### config.mk
export PLATFORM = ihp-sg13g2
export DESIGN_NAME = duty_sequencer_flat
export DESIGN_NICKNAME = d
export VERILOG_FILES = /design/src/rtl/duty_seq_if.sv /design/src/rtl/duty_sequencer.sv /design/src/flat_wrapper.sv
export SDC_FILE = /design/constraint.sdc
export NUM_CORES = 1
export LEC_CHECK = 0
export ABC_AREA = 1
export BUFFER_PORTS_ARGS = -buffer_cell sg13g2_buf_4
export CORE_MARGIN = 24
export CORE_UTILIZATION = 50
export DETAILED_ROUTE_END_ITERATION = 16
export PLACE_DENSITY = 0.79
export SYNTH_ARGS = -nofsm -noshare
export SYNTH_HDL_FRONTEND = slang
export SYNTH_SLANG_ARGS = --single-unit
### constraint.sdc
create_clock -name clk -period 1.03 [get_ports clk]
set_clock_uncertainty 0.15 [all_clocks]
set_input_delay 0.103 -clock clk [delete_from_list [all_inputs] [get_ports clk]]
set_output_delay 0.103 -clock clk [all_outputs]
set_load 0.01 [all_outputs]
### src/rtl/duty_seq_if.sv
// Handshake/bus bundle for duty_sequencer: PWM wrap pulse, run control,
// pattern-table write port and the duty/step/busy outputs.
interface duty_seq_if #(
   parameter int W = 8
);
   logic         period_end;
   logic         start;
   logic         stop;
   logic         wr_en;
   logic [2:0]   wr_addr;
   logic [W-1:0] wr_data;
   logic [W-1:0] duty;
   logic [2:0]   step_idx;
   logic         busy;

   modport master (
      output period_end, start, stop, wr_en, wr_addr, wr_data,
      input  duty, step_idx, busy
   );

   modport slave (
      input  period_end, start, stop, wr_en, wr_addr, wr_data,
      output duty, step_idx, busy
   );
endinterface

### src/rtl/duty_sequencer.sv
// Steps a PWM duty word through an 8-entry pattern table, holding each entry
// for HOLD periods. Optional slew limiting is enabled by macro DUTY_SEQ_SLEW_EN.
module duty_sequencer #(
   parameter int W    = 8,
   parameter int HOLD = 16,
   parameter int SLEW = 8
) (
   input  logic       clk,
   input  logic       reset,
   duty_seq_if.slave  bus
);

   typedef enum logic [1:0] {
      IDLE     = 2'd0,
      RUN      = 2'd1,
      RAMPDOWN = 2'd2
   } state_t;

   localparam logic [7:0] HOLD_C = 8'(HOLD);
`ifdef DUTY_SEQ_SLEW_EN
   localparam logic [W:0] SLEW_C = (W+1)'(SLEW);
`endif

   state_t       state_q, state_d;
   logic [W-1:0] duty_q, duty_d;
   logic [2:0]   idx_q, idx_d;
   logic [7:0]   hold_q, hold_d;
   logic         busy_q, busy_d;
   logic         rst_done_q, rst_done_d;
   logic [W-1:0] table_q [8];
   logic [W-1:0] table_d [8];
   logic [W-1:0] target_s;
   logic [W-1:0] ramp_s;
   logic [7:0]   hold_inc_s;

   // Move cur toward tgt without overshoot; bit W flags an out-of-range result.
   function automatic logic [W-1:0] approach(input logic [W-1:0] cur, input logic [W-1:0] tgt);
      logic [W:0] cur_x;
      logic [W:0] tgt_x;
      logic [W:0] gap;
      logic [W:0] stp;
      logic [W:0] nxt;
      cur_x = {1'b0, cur};
      tgt_x = {1'b0, tgt};
      if (tgt_x >= cur_x) gap = tgt_x - cur_x;
      else                gap = cur_x - tgt_x;
`ifdef DUTY_SEQ_SLEW_EN
      if (gap > SLEW_C) stp = SLEW_C;
      else              stp = gap;
`else
      stp = gap;
`endif
      if (tgt_x >= cur_x) nxt = cur_x + stp;
      else                nxt = cur_x - stp;
      return nxt[W] ? {W{1'b1}} : nxt[W-1:0];
   endfunction

   // Pattern table write; deliberately not reset.
   always_comb begin
      table_d = table_q;
      if (bus.wr_en) table_d[bus.wr_addr] = bus.wr_data;
      else           table_d[bus.wr_addr] = table_q[bus.wr_addr];
   end

   // Table storage register.
   always_ff @(posedge clk) begin
      table_q <= table_d;
   end

   // Sequencer next state; nothing advances on the first edge out of reset.
   always_comb begin
      state_d    = state_q;
      duty_d     = duty_q;
      idx_d      = idx_q;
      hold_d     = hold_q;
      rst_done_d = 1'b1;
      target_s   = table_q[idx_q];
      ramp_s     = approach(duty_q, {W{1'b0}});
      hold_inc_s = hold_q + 8'd1;
      if (rst_done_q) begin
         case (state_q)
            IDLE: begin
               duty_d = {W{1'b0}};
               if (bus.start && !bus.stop) begin
                  state_d = RUN;
                  idx_d   = 3'd0;
                  hold_d  = 8'd0;
               end else begin
                  state_d = IDLE;
               end
            end
            RUN: begin
               if (bus.period_end) begin
                  // Duty uses the target in force before any step advance.
                  duty_d = approach(duty_q, target_s);
                  if (hold_inc_s == HOLD_C) begin
                     hold_d = 8'd0;
                     idx_d  = idx_q + 3'd1;
                  end else begin
                     hold_d = hold_inc_s;
                  end
               end else begin
                  duty_d = duty_q;
               end
               if (bus.stop) state_d = RAMPDOWN;
               else          state_d = RUN;
            end
            RAMPDOWN: begin
               if (bus.period_end) begin
                  duty_d = ramp_s;
                  if (ramp_s == {W{1'b0}}) state_d = IDLE;
                  else                     state_d = RAMPDOWN;
               end else begin
                  state_d = RAMPDOWN;
               end
            end
            default: begin
               state_d = IDLE;
               duty_d  = {W{1'b0}};
            end
         endcase
      end else begin
         state_d = state_q;
      end
      busy_d = (state_d != IDLE);
   end

   // Control and output registers.
   always_ff @(posedge clk or negedge reset) begin
      if (!reset) begin
         state_q    <= IDLE;
         duty_q     <= {W{1'b0}};
         idx_q      <= 3'd0;
         hold_q     <= 8'd0;
         busy_q     <= 1'b0;
         rst_done_q <= 1'b0;
      end else begin
         state_q    <= state_d;
         duty_q     <= duty_d;
         idx_q      <= idx_d;
         hold_q     <= hold_d;
         busy_q     <= busy_d;
         rst_done_q <= rst_done_d;
      end
   end

   assign bus.duty     = duty_q;
   assign bus.step_idx = idx_q;
   assign bus.busy     = busy_q;

endmodule

### src/flat_wrapper.sv
// flat-port wrapper written by rule: the top's interface ports become plain ports
module duty_sequencer_flat 
#(
   parameter int W    = 8,
   parameter int HOLD = 16,
   parameter int SLEW = 8
)
  (clk, reset, bus_period_end, bus_start, bus_stop, bus_wr_en, bus_wr_addr, bus_wr_data, bus_duty, bus_step_idx, bus_busy);
  duty_seq_if #(.W(W)) bus_i ();
  input  logic clk;
  input  logic reset;
  input wire logic [$bits(bus_i.period_end)-1:0] bus_period_end;
  input wire logic [$bits(bus_i.start)-1:0] bus_start;
  input wire logic [$bits(bus_i.stop)-1:0] bus_stop;
  input wire logic [$bits(bus_i.wr_en)-1:0] bus_wr_en;
  input wire logic [$bits(bus_i.wr_addr)-1:0] bus_wr_addr;
  input wire logic [$bits(bus_i.wr_data)-1:0] bus_wr_data;
  output wire logic [$bits(bus_i.duty)-1:0] bus_duty;
  output wire logic [$bits(bus_i.step_idx)-1:0] bus_step_idx;
  output wire logic [$bits(bus_i.busy)-1:0] bus_busy;
  assign bus_i.period_end = bus_period_end;
  assign bus_i.start = bus_start;
  assign bus_i.stop = bus_stop;
  assign bus_i.wr_en = bus_wr_en;
  assign bus_i.wr_addr = bus_wr_addr;
  assign bus_i.wr_data = bus_wr_data;
  assign bus_duty = bus_i.duty;
  assign bus_step_idx = bus_i.step_idx;
  assign bus_busy = bus_i.busy;
  duty_sequencer #(.W(W), .HOLD(HOLD), .SLEW(SLEW)) u_core (.clk(clk), .reset(reset), .bus(bus_i));
endmodule
# Yosys cells after proc, flatten, opt, wreduce, memory -nomap -nowiden
# Index checks and enable logic that the tools add are counted.
[totals]
word_cells = 87
out_inout_bits = 12
memories = 0
ramBits = 0
register_bits = 87
romBits = 0
latch_bits = 0
inputBits = 17
[op_classes]
n_mux = 40
bitwise_logic = 2
multipliers = 0
div = 0
shifts = 0
magnitude_cmp = 5
reduce_logical = 10
n_eq_ne = 7
add_sub_neg = 9
[ops]
columns = ["cell", "count"]
rows = [
  ["$bwmux W64", 2],
  ["$mux W8", 12],
  ["$mux W9", 10],
  ["$mux W64", 1],
  ["$bmux W8 S3", 2],
  ["$pmux W8 S2", 2],
  ["$demux W8 S3", 1],
  ["$add A8 B9 Y9", 2],
  ["$sub A8 B8 Y9", 2],
  ["$sub A8 B9 Y9", 2],
  ["$mux W3", 3],
  ["$sub A1 B8 Y9 const A", 1],
  ["$add A8 B1 Y8 const B", 1],
  ["$eq A8 B5 Y1 const B", 1],
  ["$ge A1 B8 Y1 const A", 1],
  ["$ge A4 B4 Y1 const B", 2],
  ["$ge A8 B8 Y1", 1],
  ["$logic_not A8 Y1", 1],
  ["$mux W2", 4],
  ["$not A3 Y4", 2],
  ["$pmux W2 S3", 1],
  ["$pmux W3 S2", 1],
  ["$reduce_and A5 Y1", 1],
  ["$lt A4 B1 Y1 const B", 1],
  ["other kinds (12)", 16],
]

# Longest topological paths before layout
# Gate-level depths: netlist of run 1.
[logic_depth]
word_depth = 17
mapped_depth = 12
ltp_nobuf = 10

# Worst setup path after synthesis of run 1
# OpenSTA, ideal clock, no wires.
[synth_path]
path_type = "reg-to-reg"
start = "register u_core.state_q[0]"
end = "register u_core.idx_q[1], in the netlist u_core.bus.step_idx[1]"
setup_ps = 128
arrival_ps = 817
t_required_ps = 752
period_less_slack_ps = 1096
slack_ps = -66
stages_incl_launch_ff = 10
path_buffers = 1
cell_sequence = "dfrbpq_1 inv_4 nor2_2 inv_4 nand2_2 nand2_2 nor2_2 o21ai_1 buf_4 o21ai_1"
[synth_via]
elab_chain_len = 3
word_cells_on_any_way = 8
classes_between = "eq/ne (4); mux (1); reduce/logical (3)"
[synth_lines]
columns = ["item", "line", "rtl"]
rows = [
  ["from (decl)", "duty_sequencer.sv:24", "state_t state_q, state_d;"],
  ["from (signal assigned)", "duty_sequencer.sv:138", "state_q <= state_d;"],
  ["$eq A2 B1 Y1 or $logic_not A2 Y1 (tied branches)", "duty_sequencer.sv:81", "case (state_q)"],
  ["$ne A2 B1 Y1 (no line), or another cell as far along", "-", ""],
  ["$reduce_and A5 Y1 (no line)", "-", ""],
  ["to (signal assigned)", "duty_sequencer.sv:140", "idx_q <= idx_d;"],
  ["to (decl)", "duty_sequencer.sv:26", "logic [2:0] idx_q, idx_d;"],
]
# Parallel ways exist; a longest one is shown, timed or not.
# A chain may end at the register's enable or synchronous reset.

# Final worst setup path of run 1
[layout_path]
start = "register u_core.state_q[1]"
end = "register u_core.hold_q[3]"
[layout_via]
elab_chain_len = 3
word_cells_on_any_way = 7
classes_between = "eq/ne (3); mux (1); reduce/logical (3)"
[layout_lines]
columns = ["item", "line", "rtl"]
rows = [
  ["$eq A2 B1 Y1 or $logic_not A2 Y1 (tied branches)", "duty_sequencer.sv:81", ""],
  ["$ne A2 B2 Y1 (no line), or another cell as far along", "-", ""],
  ["$reduce_and A4 Y1 (no line)", "-", ""],
  ["to (signal assigned)", "duty_sequencer.sv:141", "hold_q <= hold_d;"],
  ["to (decl)", "duty_sequencer.sv:27", "logic [7:0] hold_q, hold_d;"],
]
# Parallel ways exist; a longest one is shown, timed or not.

==> run_results.csv, run 1 <==
group,metric,value,unit
timing,fanout_violations,1,
layout,layout_common_cells,"213 x nand2_1, 91 x nor2_1, 82 x buf_1",
synth,seq_area_frac_synth,45.5,%
layout,areaGrowthSynthToFinish,29.9,%
worst_setup_path,crit_start,"u_core.state_q[1]",
place,dp_hpwl,15200,microns
clock_tree,cts_tree,"done",
synth,netlist_area,9370,sq um
detailed_routing,finalWirelength,20700,microns
pwr,p_per_area,804,nW/um^2
synth,synth_cell_types,27,
worst_setup_path,path_common_cell,"buf_1",
run_status,failed_checks,"fanout limit, setup timing",
timing,relSlewSlack,85.0,%
die,die_h,185,microns
synth,ys.flop_type,"dfrbpq_1",
clock_tree,htreeDepth,4,
global_routing,first_global_vias,5055,
layout,final_area,12200,sq um
layout,final_cells,935,
clock_tree,clock_sinks,87,
clock_tree,ctsLongestPathBuffers,2,
die,start_util,51.7,%
worst_setup_path,cp_slowest_cell,"dfrbpq_2",
clock_tree,clk_latency,0.34,ns
pwr,power.total,9.78,mW
synth,yosysWarnings,1,
die,core,18100,sq um
place,gp_congestion,0.515,
layout,final_nets,939,
detailed_routing,drtAntennaViolNets,0,
synth,ys_seq_elements,87,
worst_setup_path,arrival,1.26,ns
worst_setup_path,worstSetupPathType,"reg2reg",
synth,synthTopCellsByArea,"dfrbpq_1 46%, nand2_1 18%, nor2_1 7.8%",
worst_setup_path,cp_max_fo,4,
synth,avgSynthCellArea,13.2,sq um
place,dpl_worst_slack,-0.261,ns
place,dp_cells,874,
detailed_routing,wl_per_cell,22.1,microns
timing,grt_setup_unrepaired,"true",
timing,worstMarginPinSlew,0.377,ns
detailed_routing,dr.pass1.iters,4,
synth,syn_inst,708,
die,die_width,185,microns
detailed_routing,drtIter0Drc,418,
synth,synth_area_leader_cell,"dfrbpq_1",
clock_tree,cts-root-buf,"buf_4",
layout,layout_commonest_cell,"nand2_1",
timing,fmax,0.843,GHz
clock_tree,path_clk_slew,0.04,ns
clock_tree,numCtsBuffers,17,
global_routing,grt_use_total,8.31,%
place,place_area,11000,sq um
worst_setup_path,critPathLaunchType,"flop",
worst_hold_path,hold_start,"bus_wr_data[4]",
place,io_buffers,28,
die,io_pins,29,
global_routing,antenna_found_initial,0,
worst_setup_path,cpPeakStageDelay,0.19,ns
timing,setup_viol,19,
pwr,p_leak,455,nW
global_routing,grt_pass1_wl,32800,microns
worst_setup_path,r2r_start,"u_core.state_q[1]",
die,die_area,34200,sq um
job,drv_cap,0,
timing,layout_setup_ws,-0.157,ns
layout,diodes,0,
layout,final_core_util,67.2,%
global_routing,grt_overflow,0,
die,tap_cells,0,
detailed_routing,vias,5252,
worst_setup_path,cp-end-kind,"flop",
timing,slew_violations,0,
timing,finalHoldViolCount,0,
die,core.rowCount,35,
timing,fin_crit,1.19,ns
global_routing,grt_max_degree,17,
detailed_routing,drc,0,
layout,drive_gt1_share,22.8,%
worst_hold_path,hold_path.class,"in2reg",
run_status,status,"complete, but fails checks",
worst_setup_path,crit_chain,"inv_1, nand3_1, nand2_2, nand2_2, nor2_2, buf_1, buf_1, buf_1, buf_1, nor2_2",
worst_setup_path,cp_data_required_time,1.10,ns
detailed_routing,vias_per_cell,5.62,
synth,netlist.area_leader.share,45.5,%
pwr,ir_drop,16600,uV
timing,finalCritPeriodShare,115,%
layout make-up:
type,instances,area [sq um]
clock buffers,23,435
clock inverters,9,49.0
fillers,886,5930
inverters,55,350
multi-input cells,526,4490
flip-flops and latches,87,4300
tie cells,65,472
repair buffers,170,2070
report_power, final:
group	switching [mW]	total [mW]	internal [mW]
Sequential	0.325	5.75	5.43
Combinational	0.948	1.83	0.884
Clock	0.931	2.19	1.26
Total	2.20	9.78	7.58
metal layers:
metal | global-route usage, % | share of wire, % | routed length [microns]
Metal2 | 21.6 | 52 | 10800
Metal3 | 12.2 | 42 | 8620
Metal4 | 0.570 | 6.1 | 1270
Metal5 | 0 | 0.077 | 16
synth_stat cells (10+ instances only):
master	n
inv_1	49
nor2_1	101
buf_8	10
nand2_1	236
dfrbpq_1	87
o21ai_1	35
a21oi_1	33
buf_1	12
nor3_1	18
nand3_1	41
nor2b_1	27
kinds of logic after synthesis:
group                  Yosys count  share of synthesized area [%]
AND/OR/NAND/NOR                448                           37.5
buffers and inverters           94                           9.12
flip-flops                      87                           45.5
AO/OA/AOI/OAI                   78                           7.78
other                            1                         0.0775
flip-flops by register name (all words and copies together), names as in the netlist:
name,cells
u_core.table_q,64
u_core.bus.step_idx,3
u_core.rst_done_q,1
u_core.state_q,2
u_core.bus.duty,8
u_core.hold_q,8
u_core.bus.busy,1
through the flow:
stage	hold slack (ns)	setup TNS [ns]
6_report	0.0273	-1.72
5_1_grt	0.0221	-3.07
4_1_cts	-0.0104	-0.916
3_5_place_dp	0.134	-14.18
3_3_place_gp	0.135	-11.44
2_1_floorplan	0.0500	-0.311
critical path, delay by kind of cell, from the launching register on:
family / cells / cell delay, ns
simple gates: 5 / 0.38
buf+inv: 5 / 0.35
flops: 1 / 0.19
path summary, 6_finish.rpt:
path	depth (start not counted)	to	slack, ns
setup reg to reg	10	u_core.hold_q[3]	-0.16
setup / recovery	10	u_core.hold_q[3]	-0.16
hold / removal	6	u_core.table_q[4]	0.03
max in group asynchronous	3	u_core.bus.duty[7]	0.29
min in group asynchronous	2	u_core.bus.duty[0]	0.20
hold reg to reg	2	u_core.table_q[27]	0.15
what timing repair did:
item,4_1_cts,5_1_grt
hold buffers,9,1
endpoints found under the setup margin,37,68
setup buffers,11,8
pin swaps,12,27
endpoints found under the hold margin,33,2
resized for setup,20,67
(Power assumes the default switching activity.)
==> run 2, diff against run 1 <==
--- a/config.mk
+++ b/config.mk
@@ -8,9 +8,10 @@
 export ABC_AREA = 1
 export BUFFER_PORTS_ARGS = -buffer_cell sg13g2_buf_4
 export CORE_MARGIN = 24
-export CORE_UTILIZATION = 50
+export CORE_UTILIZATION = 55
 export DETAILED_ROUTE_END_ITERATION = 16
-export PLACE_DENSITY = 0.79
+export PLACE_DENSITY = 0.85
+export REMOVE_ABC_BUFFERS = 1
 export SYNTH_ARGS = -nofsm -noshare
 export SYNTH_HDL_FRONTEND = slang
 export SYNTH_SLANG_ARGS = --single-unit
==> run 2 against run 1 <==
Effect of this change: the run still ends with fanout limit, setup timing unresolved; utilization up 8.5 points; count of clock-buffer cells in the layout down 6; power about the same; design area up 0.92%; hold slack worse by 0.0090 ns; final cell count up 1.8%; via count up 2.7%; combinational power up 8%; largest cell class unchanged; highest routed layer unchanged.
==> run_results.csv, run 2 (same netlist as run 1, synthesis figures left out) <==
group,metric,value,unit
worst_setup_path,cp_max_fo,4,
timing,finalHoldViolCount,0,
run_status,failed_checks,"fanout limit, setup timing",
pwr,p_per_area,796,nW/um^2
detailed_routing,vias,5393,
worst_setup_path,arrival,1.20,ns
die,core,16200,sq um
timing,relSlewSlack,90.2,%
worst_setup_path,critPathLaunchType,"flop",
global_routing,gr-usage-metal2,24.4,%
clock_tree,clk_latency,0.33,ns
die,die_h,178,microns
die,die_area,31900,sq um
layout,largest_reg_flops,64,
clock_tree,path_clk_slew,0.04,ns
timing,fmax,0.884,GHz
worst_setup_path,cp_data_required_time,1.10,ns
detailed_routing,drtIter0Drc,361,
worst_hold_path,hold_path.class,"in2reg",
layout,layout_common_cells,"220 x nand2_1, 99 x buf_1, 97 x nor2_1",
global_routing,antenna_found_initial,0,
die,die_width,178,microns
global_routing,use_metal4,0.442,%
global_routing,grt.busiest_layer,"Metal2",
place,gp_congestion,0.469,
layout,final_cells,952,
clock_tree,cts-root-buf,"buf_4",
clock_tree,htreeDepth,4,
timing,fin_crit,1.13,ns
layout,layout_commonest_cell,"nand2_1",
die,core.rowCount,33,
place,dp_cells,890,
pwr,ir_drop,15200,uV
layout,diodes,0,
timing,fanout_violations,1,
layout,areaGrowthSynthToFinish,31.1,%
worst_setup_path,cp-end-kind,"flop",
detailed_routing,drc,0,
place,io_buffers,28,
worst_setup_path,worstSetupPathType,"reg2reg",
timing,worstMarginPinSlew,0.246,ns
place,dp_hpwl,15800,microns
die,start_util,57.7,%
layout,nFillCells,704,
global_routing,grt_pass1_wl,33300,microns
place,dpl_worst_slack,-0.320,ns
pwr,power.total,9.78,mW
global_routing,grt_max_degree,17,
clock_tree,cts_tree,"done",
timing,layout_setup_ws,-0.101,ns
layout,final_nets,962,
detailed_routing,dr.pass1.iters,5,
global_routing,metal3_usage,12.8,%
clock_tree,ctsLongestPathBuffers,2,
layout,drive_gt1_share,19.6,%
detailed_routing,finalWirelength,21100,microns
timing,finalSetupTns,-1.18,ns
timing,slew_violations,0,
die,io_pins,29,
job,drv_cap,0,
detailed_routing,vias_per_cell,5.66,
clock_tree,clock_sinks,87,
timing,finalCritPeriodShare,110,%
layout,largest-register,"u_core.table_q",
layout,final_core_util,75.7,%
global_routing,grt_overflow,0,
timing,setup_viol,19,
global_routing,grt_use_total,9.07,%
detailed_routing,drtAntennaViolNets,0,
detailed_routing,wl_per_cell,22.2,microns
timing,grt_setup_unrepaired,"true",
clock_tree,numCtsBuffers,17,
die,tap_cells,0,
run_status,status,"complete, but fails checks",
global_routing,first_global_vias,5189,
pwr,p_leak,343,nW
## run 2: cell types whose count changed in the layout (fill, tap and decap cells not counted), sizes merged
cell	previous run	this run
dlygate4sd3	10	6
buf	183	204
## run 2: where the power goes
part | internal (mW) | switching [mW]
sequential | 5.42 | 0.299
combinational | 0.976 | 0.997
clock | 1.20 | 0.889
## run 2: metal layers
metal | up-vias | wire [microns] | share of wire, %
Metal1 | 2715 | - | -
Metal2 | 2422 | 11300 | 54
Metal3 | 254 | 8190 | 39
Metal4 | 2 | 1580 | 7.5
Metal5 | - | 2 | 0.0095
## run 2: what timing repair did
action,CTS,global route
pin swaps,22,18
setup endpoints to repair,70,51
endpoints found under the hold margin,22,0
hold buffers,6,0
resized for setup,32,51
setup buffers,16,14
## run 2: path summary, 6_finish.rpt
| check | from | endpoint | slack [ns] | depth (start not counted) |
|---|---|---|---|---|
| min in group asynchronous | reset | u_core.hold_q[6] | 0.20 | 2 |
| max in group asynchronous | reset | u_core.bus.duty[6] | 0.32 | 3 |
| worst min register to register | u_core.table_q[53] | u_core.table_q[53] | 0.15 | 2 |
| worst max register to register | u_core.state_q[0] | u_core.hold_q[3] | -0.10 | 10 |
| worst min-delay path | bus_wr_data[4] | u_core.table_q[20] | 0.02 | 6 |
| worst max-delay path | u_core.state_q[0] | u_core.hold_q[3] | -0.10 | 10 |
## run 2: worst max-delay path: stages (launching register included)
cell,delay (ns)
dfrbpq_2,0.19
inv_4,0.03
nor2_2,0.12
inv_4,0.05
nand2_2,0.04
nand2_2,0.08
buf_8,0.10
nor2_2,0.06
and2_1,0.11
nor2_1,0.04
nor2_1,0.05
## run 2: cell type report
| type | count | area [sq um] | share of cell area, % |
|---|---|---|---|
| repair buffers | 193 | 2310 | 18.8 |
| tie cells | 65 | 472 | 3.84 |
| inverters | 55 | 343 | 2.79 |
| flip-flops and latches | 87 | 4290 | 35.0 |
| multi-input cells | 526 | 4420 | 36.0 |
| clock inverters | 9 | 49.0 | 0.399 |
| clock buffers | 17 | 392 | 3.19 |
## run 2: through the flow
| step | hold WS [ns] | area [sq um] |
|---|---|---|
| floorplan | 0.0500 | 9300 |
| global placement | 0.133 | 11000 |
| detailed placement | 0.138 | 11000 |
| CTS | 0.00113 | 11900 |
| global route | 0.00365 | 12300 |
| finish | 0.0184 | 12300 |
==> run 3, diff against run 2 <==
--- a/config.mk
+++ b/config.mk
@@ -5,7 +5,6 @@
 export SDC_FILE = /design/constraint.sdc
 export NUM_CORES = 1
 export LEC_CHECK = 0
-export ABC_AREA = 1
 export BUFFER_PORTS_ARGS = -buffer_cell sg13g2_buf_4
 export CORE_MARGIN = 24
 export CORE_UTILIZATION = 55
==> run 3 against run 2 <==
Effect of this change: the flow still finishes with violations (fanout limit, setup timing); design area increased by 2.8%; count of clock-buffer cells in the layout unchanged; critical path depth decreased by 3; hold slack improved by 0.043 ns; area after synthesis decreased by 0.72%; sequential share of layout area decreased by 0.86 points; die area decreased by 0.53%; global-route usage increased by 1.6 points; wire length increased by 23%; highest routed layer unchanged.
==> run_results.csv, run 3 <==
group,metric,value,unit
synth,yosys-top-cells-count,"87 x dfrbpq_1, 69 x nand2_1, 53 x nor2_1",
worst_hold_path,hold_path.class,"in2reg",
worst_setup_path,crit_family,"buffers and inverters",
global_routing,grt_pass1_wl,37800,microns
die,core.rowCount,33,
layout,multi_input_area,4500,sq um
clock_tree,cts_tree,"done",
job,drv_cap,0,
die,die_width,178,microns
detailed_routing,vias_per_cell,6.79,
timing,fin_crit,1.26,ns
layout,layout_commonest_cell,"buf_1",
layout,regArea,4300,sq um
worst_setup_path,cp_data_required_time,1.10,ns
timing,fanout_violations,1,
worst_setup_path,cp_num_buf_inv,3,
place,gp_congestion,0.554,
die,tap_cells,0,
run_status,status,"complete, but fails checks",
clock_tree,numCtsBuffers,17,
worst_hold_path,hold_start,"bus_wr_addr[1]",
timing,whs,0.0614,ns
timing,slew_violations,0,
timing,finalHoldViolCount,0,
pwr,power.total,10.5,mW
worst_setup_path,rr_worst_depth,7,
timing,fmax,0.791,GHz
layout,final_area,12600,sq um
worst_setup_path,r2r-end,"u_core.bus.duty[4]",
global_routing,grt_max_degree,17,
worst_setup_path,r2r_slack,-0.23,ns
detailed_routing,drtIter0Drc,647,
detailed_routing,drtAntennaViolNets,0,
layout,largest_reg_flops,64,
die,start_util,57.5,%
layout,final_core_util,78.1,%
clock_tree,ctsLongestPathBuffers,2,
die,io_pins,29,
synth,ys.flop_type,"dfrbpq_1",
synth,netlist_area,9300,sq um
place,io_buffers,28,
worst_setup_path,cp_slowest_cell,"mux4_1",
place,place_area,11200,sq um
synth,yosysWarnings,1,
worst_setup_path,crit_chain,"buf_8, buf_1, mux4_1, nor2_1, nor4_2, buf_2, a21o_1",
layout,final_cells,837,
pwr,p_leak,339,nW
detailed_routing,finalWirelength,26000,microns
worst_hold_path,hold_depth,4,
place,dp_cells,767,
timing,relSlewSlack,90.5,%
layout,layout_common_cells,"125 x buf_1, 65 x tiehi, 64 x nand2_1, 64 x dfrbpq_1, 50 x o21ai_1",
worst_setup_path,critPathLaunchType,"flop",
layout,areaGrowthSynthToFinish,35.7,%
global_routing,antenna_found_initial,0,
worst_setup_path,r2r_start,"u_core.bus.step_idx[1]",
global_routing,first_global_vias,5236,
clock_tree,htreeDepth,4,
run_status,failed_checks,"fanout limit, setup timing",
timing,worstMarginPinSlew,0.238,ns
global_routing,grt_use_total,10.7,%
detailed_routing,vias,5680,
detailed_routing,drc,0,
synth,synthTopCellsByArea,"dfrbpq_1 46%, mux2_1 6.6%, nand2_1 5.4%",
layout,nFillCells,586,
synth,seq_area_frac_synth,45.8,%
detailed_routing,dr.pass1.iters,4,
synth,syn_inst,548,
timing,layout_setup_ws,-0.235,ns
layout,drive_gt1_share,24.3,%
place,dp_hpwl,16900,microns
die,die_area,31700,sq um
synth,netlist.area_leader.share,45.8,%
worst_hold_path,worst_hold_path.endpoint,"u_core.table_q[51]",
clock_tree,path_clk_slew,0.04,ns
layout,diodes,0,
worst_setup_path,cpPeakStageDelay,0.24,ns
synth,synth_area_leader_cell,"dfrbpq_1",
layout,final_nets,847,
synth,synth_cell_types,34,
worst_setup_path,cp-end-kind,"flop",
synth,avgSynthCellArea,17.0,sq um
clock_tree,cts-root-buf,"buf_4",
timing,grt_setup_unrepaired,"true",
die,core,16200,sq um
timing,finalSetupTns,-6.38,ns
pwr,p_per_area,830,nW/um^2
timing,finalCritPeriodShare,123,%
clock_tree,clock_sinks,87,
layout,largest-register,"u_core.table_q",
global_routing,grt_overflow,0,
die,die_h,178,microns
synth,synth.most_common_cell,"dfrbpq_1",
worst_setup_path,cp_max_fo,7,
timing,setup_viol,66,
detailed_routing,wl_per_cell,31.1,microns
pwr,ir_drop,9710,uV
clock_tree,clk_latency,0.34,ns
synth,ys_seq_elements,87,
worst_setup_path,worstSetupPathType,"reg2reg",
worst_setup_path,arrival,1.34,ns
place,dpl_worst_slack,-0.429,ns
==> run 3: how the worst max path moves through the flow <==
stage	from	end	cells past startpoint
2_1_floorplan	u_core.bus.step_idx[1]	u_core.bus.duty[1]	4
3_3_place_gp	bus_wr_addr[2]	u_core.table_q[41]	6
3_5_place_dp	bus_wr_addr[0]	u_core.table_q[39]	9
4_1_cts	u_core.bus.step_idx[1]	u_core.bus.duty[3]	7
5_1_grt	u_core.bus.step_idx[1]	u_core.bus.duty[3]	7
6_report	u_core.bus.step_idx[1]	u_core.bus.duty[4]	7
==> run 3: worst reg2reg max path: stages, from the launching register on <==
cell,delay [ns]
dfrbpq_2,0.19
buf_8,0.09
buf_1,0.10
mux4_1,0.24
nor2_1,0.11
nor4_2,0.07
buf_2,0.10
a21o_1,0.10
==> run 3: area by class of cell <==
cell class	instances	share of cell area (%)
multi-input combinational	388	35.6
clock inverter	9	0.388
inverter	19	0.862
timing repair buffer	252	22.2
tie	65	3.74
sequential	87	34.1
clock buffer	17	3.10
==> run 3: metal layers <==
metal,vias to the layer above,GRT usage (%),routed length [microns],part of all wire (%)
Metal3,498,14.5,9990,38
Metal4,12,1.81,3370,13
Metal5,-,0,70,0.27
Metal2,2636,28.1,12600,48
Metal1,2534,-,-,-
==> run 3: timing repair <==
item                       4_1_cts  5_1_grt
pin swaps                       58       45
hold endpoints to repair        57        0
gates resized for setup         66       41
setup buffers                   15       17
setup endpoints to repair       64       87
hold buffers                    12        0
==> run 3: cell families after synthesis <==
logic type	after synthesis	synth area share [%]
flops	87	45.8
xor+xnor	1	0.156
simple gates	235	22.1
buf+inv	72	7.98
other cells	1	0.0780
compound gates	106	12.3
mux	46	11.6
==> run 3: report_power, final <==
group          switching (mW)  internal [mW]  total, mW
registers               0.327           5.41       5.74
clock network           0.936           1.20       2.13
logic                    1.23           1.37       2.60
